**config.mk**
```make
export PLATFORM = ihp-sg13g2
export DESIGN_NAME = fetch_unit
export DESIGN_NICKNAME = d
export VERILOG_FILES = /design/src/rtl/fetch_unit_pkg.sv /design/src/rtl/fetch_queue.sv /design/src/rtl/fetch_unit.sv
export SDC_FILE = /design/constraint.sdc
export NUM_CORES = 1
export LEC_CHECK = 0
export BUFFER_PORTS_ARGS = -buffer_cell sg13g2_buf_2
export CORE_MARGIN = 24
export CORE_UTILIZATION = 60
export CTS_CLUSTER_SIZE = 4
export DETAILED_ROUTE_END_ITERATION = 16
export GPL_TIMING_DRIVEN = 0
export PLACE_DENSITY = 0.95
export SYNTH_ARGS = -nofsm -noshare
export SYNTH_HDL_FRONTEND = slang
export SYNTH_SLANG_ARGS = --single-unit
```
**constraint.sdc**
```tcl
create_clock -name clk -period 6.08 [get_ports clk]
set_clock_uncertainty 0.05 [all_clocks]
set_input_delay 1.824 -clock clk [delete_from_list [all_inputs] [get_ports clk]]
set_output_delay 1.824 -clock clk [all_outputs]
set_load 0.02 [all_outputs]
```
**src/rtl/fetch_unit_pkg.sv**
```systemverilog
// Shared fetch-path types and constants for the fetch_unit slice.
package fetch_unit_pkg;

  localparam int FETCH_ADDR_W = 16;
  localparam int FETCH_DATA_W = 16;
  localparam int PC_STEP      = 2;

  typedef struct packed {
    logic [FETCH_ADDR_W-1:0] pc;
    logic [FETCH_DATA_W-1:0] instr;
  } fetch_entry_t;

endpackage

```
**src/rtl/fetch_queue.sv**
```systemverilog
// Small synchronous FIFO with flush; used for both the prefetch queue and the PC tag FIFO.
module fetch_queue #(
  parameter int W     = 32,
  parameter int DEPTH = 2
) (
  input  logic                     clk,
  input  logic                     rst,
  input  logic                     flush,
  input  logic                     push,
  input  logic [W-1:0]             wdata,
  input  logic                     pop,
  output logic [W-1:0]             rdata,
  output logic [$clog2(DEPTH):0]   count
);

  localparam int AW = $clog2(DEPTH);

  logic [W-1:0] mem [DEPTH];
  logic [AW:0]  wr_ptr;
  logic [AW:0]  rd_ptr;
  logic         full;
  logic         empty;
  logic         do_push;
  logic         do_pop;

  // Extra pointer MSB tells full from empty when the index bits match.
  assign empty   = (wr_ptr == rd_ptr);
  assign full    = (wr_ptr[AW] != rd_ptr[AW]) && (wr_ptr[AW-1:0] == rd_ptr[AW-1:0]);
  assign do_push = push && !full;
  assign do_pop  = pop && !empty;
  assign count   = wr_ptr - rd_ptr;
  assign rdata   = mem[rd_ptr[AW-1:0]];

  always_ff @(posedge clk or posedge rst) begin
    if (rst) begin
      wr_ptr <= '0;
      rd_ptr <= '0;
      for (int i = 0; i < DEPTH; i++) mem[i] <= '0;
    end else if (flush) begin
      wr_ptr <= '0;
      rd_ptr <= '0;
    end else begin
      if (do_push) begin
        mem[wr_ptr[AW-1:0]] <= wdata;
        wr_ptr              <= wr_ptr + 1'b1;
      end
      if (do_pop) rd_ptr <= rd_ptr + 1'b1;
    end
  end

  a_no_overflow: assert property (@(posedge clk) disable iff (rst) !(push && full && !flush));

endmodule

```
**src/rtl/fetch_unit.sv**
```systemverilog
// Instruction fetch front end: owns the PC, issues in-order memory requests, buffers words for stage_one.
module fetch_unit
  import fetch_unit_pkg::*;
#(
  parameter int                ADDR_W   = FETCH_ADDR_W,
  parameter int                DATA_W   = FETCH_DATA_W,
  parameter int                DEPTH    = 2,
  parameter logic [ADDR_W-1:0] RESET_PC = '0
) (
  input  logic              clk,
  input  logic              rst,
  output logic              imem_req_valid,
  input  logic              imem_req_ready,
  output logic [ADDR_W-1:0] imem_addr,
  input  logic              imem_rsp_valid,
  input  logic [DATA_W-1:0] imem_rsp_data,
  input  logic              stall,
  input  logic              halt_sys,
  input  logic              redirect_en,
  input  logic [ADDR_W-1:0] redirect_pc,
  output logic              out_valid,
  output logic [DATA_W-1:0] out_instr,
  output logic [ADDR_W-1:0] out_pc
);

  localparam int PW = $clog2(DEPTH) + 1;
  localparam int EW = ADDR_W + DATA_W;

  logic [ADDR_W-1:0] fetch_pc;
  logic [PW-1:0]     inflight;
  logic [PW-1:0]     inflight_next;
  logic [PW-1:0]     drop;
  logic [PW-1:0]     q_count;
  logic [PW-1:0]     tag_count;
  logic [PW:0]       used;
  logic [EW-1:0]     q_rdata;
  logic [ADDR_W-1:0] tag_pc;
  logic              req_fire;
  logic              rsp_ok;
  logic              keep;
  logic              q_pop;

  // Handshakes: a request transfers on a cycle where imem_req_valid && imem_req_ready;
  // a response is a single-cycle imem_rsp_valid pulse, in request order, with no back-pressure.
  // Credit counts queued plus outstanding words so a response always finds a free slot.
  assign used           = {1'b0, q_count} + {1'b0, inflight};
  assign imem_req_valid = !rst && !halt_sys && !redirect_en && (int'(used) < DEPTH);
  assign imem_addr      = fetch_pc;
  assign req_fire       = imem_req_valid && imem_req_ready;

  // A response with no outstanding request (e.g. one straddling reset) is ignored.
  assign rsp_ok         = imem_rsp_valid && (tag_count != '0);
  assign keep           = rsp_ok && (drop == '0) && !redirect_en;
  assign inflight_next  = inflight + PW'(req_fire) - PW'(rsp_ok);

  assign out_valid      = (q_count != '0) && !halt_sys;
  assign q_pop          = out_valid && !stall;
  assign out_pc         = q_rdata[EW-1:DATA_W];
  assign out_instr      = q_rdata[DATA_W-1:0];

  always_ff @(posedge clk or posedge rst) begin
    if (rst) begin
      fetch_pc <= RESET_PC;
      inflight <= '0;
      drop     <= '0;
    end else begin
      inflight <= inflight_next;
      if (redirect_en) begin
        fetch_pc <= redirect_pc;
        drop     <= inflight_next;
      end else begin
        if (req_fire) fetch_pc <= fetch_pc + ADDR_W'(PC_STEP);
        if (rsp_ok && (drop != '0)) drop <= drop - PW'(1);
      end
    end
  end

  fetch_queue #(.W(ADDR_W), .DEPTH(DEPTH)) u_tag_fifo (
    .clk   (clk),
    .rst   (rst),
    .flush (1'b0),
    .push  (req_fire),
    .wdata (fetch_pc),
    .pop   (rsp_ok),
    .rdata (tag_pc),
    .count (tag_count)
  );

  fetch_queue #(.W(EW), .DEPTH(DEPTH)) u_prefetch_q (
    .clk   (clk),
    .rst   (rst),
    .flush (redirect_en),
    .push  (keep),
    .wdata ({tag_pc, imem_rsp_data}),
    .pop   (q_pop),
    .rdata (q_rdata),
    .count (q_count)
  );

endmodule

```
==> results of run 1 <==
-- power by group --
part | total (mW) | switching [mW] | internal [mW]
combinational | 0.616 | 0.314 | 0.302
clock | 0.627 | 0.235 | 0.392
sequential | 1.60 | 0.108 | 1.49
-- state kept, by name (all words and copies together) (netlist names) --
signal,cells
u_prefetch_q.rd_ptr,2
u_tag_fifo.wr_ptr,2
inflight,2
u_tag_fifo.rd_ptr,2
u_prefetch_q.wr_ptr,2
drop,2
imem_addr,16
u_prefetch_q.mem,64
u_tag_fifo.mem,32
-- final cells by class --
cell class,count,share of cell area (%)
flip-flops and latches,124,47.8
multi-input cells,339,32.1
repair buffers,138,9.11
clock buffers,49,6.73
plain buffers,43,3.45
inverters,16,0.685
clock inverters,4,0.171
-- stage by stage --
stage	power, mW	utilization (%)	hold slack [ns]	worst slack (ns)
final	2.84	74.4	0.239	1.69
after global routing	2.96	74.4	0.257	1.64
after CTS	2.85	74.4	0.237	1.70
after detailed placement	2.22	69.3	0.228	1.70
after global placement	2.16	67.1	0.221	1.23
after floorplan	2.00	-	0.212	1.88
-- routing by layer --
layer   global-route usage [%]  vias up
Metal5                       0        -
Metal4                   0.431        3
Metal3                    14.2      244
Metal2                    23.2     2236
Metal1                       -     2312
-- critical path, stage by stage --
cell and delay, ns:
buf_4 0.07, buf_1 0.16, nor4_1 0.23, and2_1 0.14, buf_2 0.10
-- final timing paths --
kind	from	endpoint	slack, ns	depth (start not counted)
worst max-delay path	redirect_en	imem_req_valid	1.69	5
worst min-delay path	u_prefetch_q.mem[25]$_DFFE_PP0P_	u_prefetch_q.mem[25]$_DFFE_PP0P_	0.24	2
worst max register to register	u_tag_fifo.rd_ptr[0]$_DFFE_PP0P_	u_prefetch_q.mem[49]$_DFFE_PP0P_	4.01	12
worst min register to register	u_prefetch_q.mem[25]$_DFFE_PP0P_	u_prefetch_q.mem[25]$_DFFE_PP0P_	0.24	2
max in group asynchronous	rst	u_tag_fifo.mem[8]$_DFFE_PP0P_	3.58	5
min in group asynchronous	rst	u_prefetch_q.mem[62]$_DFFE_PP0P_	1.82	3
-- cells in the final DEF (no fill, tap or decap), drive strengths merged, types with 3 or more instances in the layout --
cell    count
xnor2      11
nand2b      3
and2        4
a21oi      23
or4         4
o21ai      48
nand4       6
xor2        3
inv        20
mux2      102
a22oi      11
nor2       12
nand2      42
nand3      18
nor4        3
dfrbpq    124
buf       230
nor3       12
nor2b      24
-- kinds of logic after synthesis --
family | share of synthesized area (%)
AND/OR/NAND/NOR | 11.3
flip-flops | 56.9
buffers and inverters | 4.93
multiplexers | 17.3
AO/OA/AOI/OAI | 7.66
XOR/XNOR | 1.90
==> impl_metrics.yaml, run 1 <==
yosys:
  synth_cells: 522
  ys.flop_type: "dfrbpq_1"
  syn-cell-area_sq_um: 10700
  syn_nets: 561
  yosysMostFrequentCell: "dfrbpq_1"
  ys_seq_area_share_pct: 56.9
  ys_types: 30
  yosysWarningCount: 1
  synth.avg_cell_area_sq_um: 20.5
  synth_top_area_share_pct: 56.9
  synthTopCellsByCount: "dfrbpq_1 (124), mux2_1 (102), o21ai_1 (48), nand2_1 (42), buf_1 (27)"
  yosysTopAreaCell: "dfrbpq_1"
  synth_seq_cells: 124
  synth_area_leaders: "dfrbpq_1 (57%), mux2_1 (17%), o21ai_1 (4.1%), nand2_1 (2.9%), nor2b_1 (2.0%)"
cells_and_area:
  layout-drive-gt1-share_pct: 21.3
  stdcell_area_sq_um: 12700
  regArea_sq_um: 6070
  multiInputGateArea_sq_um: 4080
  diodes: 0
  syn2layout_area_growth_pct: 19.1
  nets: 750
  instances_no_fill: 713
  fillers: 646
setup_path:
  path_max_fanout: 8
  cp.required_ns: 4.21
  crit_type: "in -> out"
  endpoint_kind: "primary output"
  worstPathArrival_ns: 2.52
  start_kind: "input pin"
grt:
  grt_max_degree: 17
  grt_pass1_vias: 4916
  grt_overflow: 0
  grt_pass1_wl_microns: 35200
  antenna_found_initial: 0
  grt_use_total_pct: 9.21
status:
  violations: "max-fanout violations"
  status: "finished, violations left"
route:
  wl_per_cell_microns: 31.6
  via_per_inst: 6.73
  wl_metal2_microns: 11200
  wl_metal3_microns: 10000
  ant_nets: 0
  wl_microns: 22500
  drt_iter0_drc: 379
  drt_first_pass_iters: 4
  top_layer: "Metal5"
  via_count: 4795
  wl_metal4_microns: 1290
  drc_errors: 0
floorplan:
  fp.dieW_microns: 181
  rows: 34
  core_area_sq_um: 17100
  die_area_sq_um: 32900
  start_util_pct: 62.5
  io_pins: 89
  well_tap_count: 0
  die_height_microns: 181
clock_network:
  cts_post_setup_buffers_inserted: 0
  clk_pin_slew_worst_paths_ns: 0.03
  numCtsBuffers: 49
  clk-insertion-delay-late_ns: 0.42
  root_buffer: "buf_4"
  cts_resized: 0
  cts_buffer_depth: 3
  ctsHoldBuffers: 0
  htreeDepth: 5
  cts_tree: "built"
  cts.sinks: 124
min_path:
  hold_path_class: "reg -> reg"
sta:
  max_freq_mhz: 228
  period_minus_slack_ns: 4.39
  maxSlewHeadroom_pct: 86.4
  fin_setup_tns_ns: 0
  drv_fanout: 1
  rsz0062_at_grt: "no"
  slew_violations: 0
  worst_pin_slew_ns: 0.341
  final.period_utilization_pct: 72.2
  hold_violations: 0
  setup_violations: 0
placed_design:
  gp_congestion: 0.546
  detailed_place.area_sq_um: 11800
  dpl.cell_count: 660
  port_buffers: 87
  hpwl_microns: 17100
run:
  cap_viol_max_count: 0
power:
  p_leak_nw: 380
  vdd_drop_max_mv: 2.24
  power_density_nw_per_um2: 223
Note: power is estimated with default switching activity, not from simulation.
==> run 2, diff against run 1 <==
Settings changed: ABC_AREA set to 1, CORE_UTILIZATION 60 to 51, PLACE_DENSITY 0.95 to 0.87.
Clock period 6.08 ns to 3.96 ns, I/O delays scaled along.
==> run 2 against run 1 <==
Count of clock-buffer cells in the layout did not move. Non-clock buffer count down 10. Worst setup slack worse by 1.1 ns. Register-to-register slack lost 2.3 ns. Area after synthesis decreased by 3.2%. Cell count increased by 8.1%. The run still ends with max-fanout violations unresolved. Via count is 3.1% higher. First-iteration DRC count shrank 18%. Clock power grew to 2.7 times the previous value. Synthesized cell count is 11% higher.
==> impl_metrics.yaml, run 2 <==
grt:
  grt_overflow: 0
  grt_pass1_vias: 5176
  grt_max_degree: 17
  grt_pass1_wl_microns: 36100
  antenna_found_initial: 0
  grt_use_total_pct: 8.69
floorplan:
  io_pins: 89
  fp.dieW_microns: 190
  die_area_sq_um: 36300
  well_tap_count: 0
  core_area_sq_um: 19900
  die_height_microns: 190
  start_util_pct: 52.0
  rows: 37
clock_network:
  ctsHoldBuffers: 0
  cts_resized: 0
  cts_buffer_depth: 3
  cts_tree: "built"
  numCtsBuffers: 49
  root_buffer: "buf_8"
  clk_pin_slew_worst_paths_ns: 0.02
  cts_post_setup_buffers_inserted: 0
  clk-insertion-delay-late_ns: 0.37
  cts.sinks: 124
  htreeDepth: 5
yosys:
  ys.flop_type: "dfrbpq_1"
  synth_seq_cells: 124
  syn-cell-area_sq_um: 10300
  ys_seq_area_share_pct: 58.7
  synth_area_leaders: "dfrbpq_1 (59%), mux2_1 (8.4%), o21ai_1 (8.2%), nand2_1 (7.1%), inv_1 (3.2%)"
  yosysWarningCount: 1
  synthTopCellsByCount: "dfrbpq_1 (124), nand2_1 (101), o21ai_1 (93), inv_1 (60), mux2_1 (48)"
  ys_types: 25
  yosysMostFrequentCell: "dfrbpq_1"
  syn_nets: 619
  yosysTopAreaCell: "dfrbpq_1"
  synth_cells: 580
  synth_top_area_share_pct: 58.7
  synth.avg_cell_area_sq_um: 17.8
setup_path:
  cp.required_ns: 2.72
  worstPathArrival_ns: 2.18
  path_max_fanout: 8
  crit_type: "in -> out"
  startpoint: "rst"
  start_kind: "input pin"
  endpoint_kind: "primary output"
  crit-reg2reg-launch: "u_tag_fifo.rd_ptr[0]$_DFFE_PP0P_"
power:
  power_density_nw_per_um2: 377
  vdd_drop_max_mv: 6.09
  finalPower_mw: 4.91
  p_leak_nw: 538
cells_and_area:
  multiInputGateArea_sq_um: 3670
  largest_reg_flops: 64
  nets: 808
  diodes: 0
  regMostFlops: "u_prefetch_q.mem"
  layout-drive-gt1-share_pct: 20.4
  final_common_cell: "dfrbpq_1"
  final_cell_mix: "dfrbpq_1 (124), nand2_1 (101), buf_2 (98), o21ai_1 (93), buf_1 (73)"
  fillers: 903
  regArea_sq_um: 6070
  syn2layout_area_growth_pct: 26.0
  postLayoutCoreUtil_pct: 65.6
route:
  via_per_inst: 6.41
  wl_microns: 23100
  wl_per_cell_microns: 30.0
  drt_first_pass_iters: 4
  drc_errors: 0
  ant_nets: 0
  drt_iter0_drc: 312
  via_count: 4943
sta:
  fin_setup_tns_ns: 0
  hold_violations: 0
  rsz0062_at_grt: "no"
  period_minus_slack_ns: 3.41
  final.period_utilization_pct: 86.2
  worst_pin_slew_ns: 0.324
  max_freq_mhz: 293
  maxSlewHeadroom_pct: 87.1
  drv_fanout: 1
  slew_violations: 0
  setup_violations: 0
placed_design:
  gp_congestion: 0.563
  port_buffers: 87
  hpwl_microns: 16900
run:
  cap_viol_max_count: 0
min_path:
  hold_path_class: "reg -> reg"
  hold_start: "u_tag_fifo.mem[12]$_DFFE_PP0P_"
status:
  violations: "max-fanout violations"
  status: "finished, violations left"
run 2: cell count changes after synthesis, sizes merged, moves of 10 or more:
cell | before | now
nand2 | 42 | 105
mux2 | 102 | 48
inv | 16 | 61
o21ai | 48 | 93
nor2b | 24 | 2
nor2 | 12 | 27
nand3 | 18 | 6
buf | 43 | 33
run 2: final cells by class:
type / instances / area share [%]
plain buffers: 33 / 1.99
inverters: 61 / 2.58
clock buffers: 49 / 11.5
clock inverters: 4 / 0.167
flip-flops and latches: 124 / 46.6
repair buffers: 138 / 8.90
multi-input cells: 362 / 28.2
run 2: worst paths after layout:
path	to	cells past startpoint	slack, ns
hold reg to reg	u_tag_fifo.mem[12]$_DFFE_PP0P_	2	0.24
hold / removal	u_tag_fifo.mem[12]$_DFFE_PP0P_	2	0.24
setup / recovery	imem_req_valid	7	0.55
setup reg to reg	u_prefetch_q.mem[1]$_DFFE_PP0P_	12	1.66
max in group asynchronous	imem_addr[13]$_DFFE_PP0P_	6	1.89
min in group asynchronous	u_prefetch_q.mem[52]$_DFFE_PP0P_	3	1.16
run 2: stage by stage:
stage | area [sq um] | hold WS [ns] | cells | setup WS, ns
4_1_cts | 13000 | 0.239 | 771 | 0.543
3_3_place_gp | 11100 | 0.227 | 667 | -0.305
5_1_grt | 13000 | 0.255 | 771 | 0.414
3_5_place_dp | 11500 | 0.230 | 718 | 0.558
2_1_floorplan | 10300 | 0.218 | 580 | 0.0132
6_report | 13000 | 0.237 | 771 | 0.546
run 2: routing by layer:
layer   track usage (%)  vias up  wire, microns
Metal1                -     2396              -
Metal2             22.1     2362          11900
Metal3             13.5      183          10200
Metal4            0.160        2           1050
Metal5                0        -             21
run 2: cell families after synthesis:
kind of cell,share of synthesized area [%]
and+or+nand+nor,12.3
DFF,58.7
muxes,8.42
xor gates and xnor gates,2.67
buffers and inverters,5.74
AOI/OAI and AO/OA,12.1
run 2: where the power goes:
part	internal [mW]	total [mW]	switching [mW]
combinational	0.382	0.898	0.516
sequential	2.21	2.33	0.124
clock	1.20	1.68	0.486
total	3.79	4.91	1.13
run 2: critical path: stages:
cell      delay (ns)
buf_2           0.06
inv_2           0.03
buf_1           0.11
buf_1           0.25
nand3b_1        0.21
nor3_1          0.18
buf_2           0.14
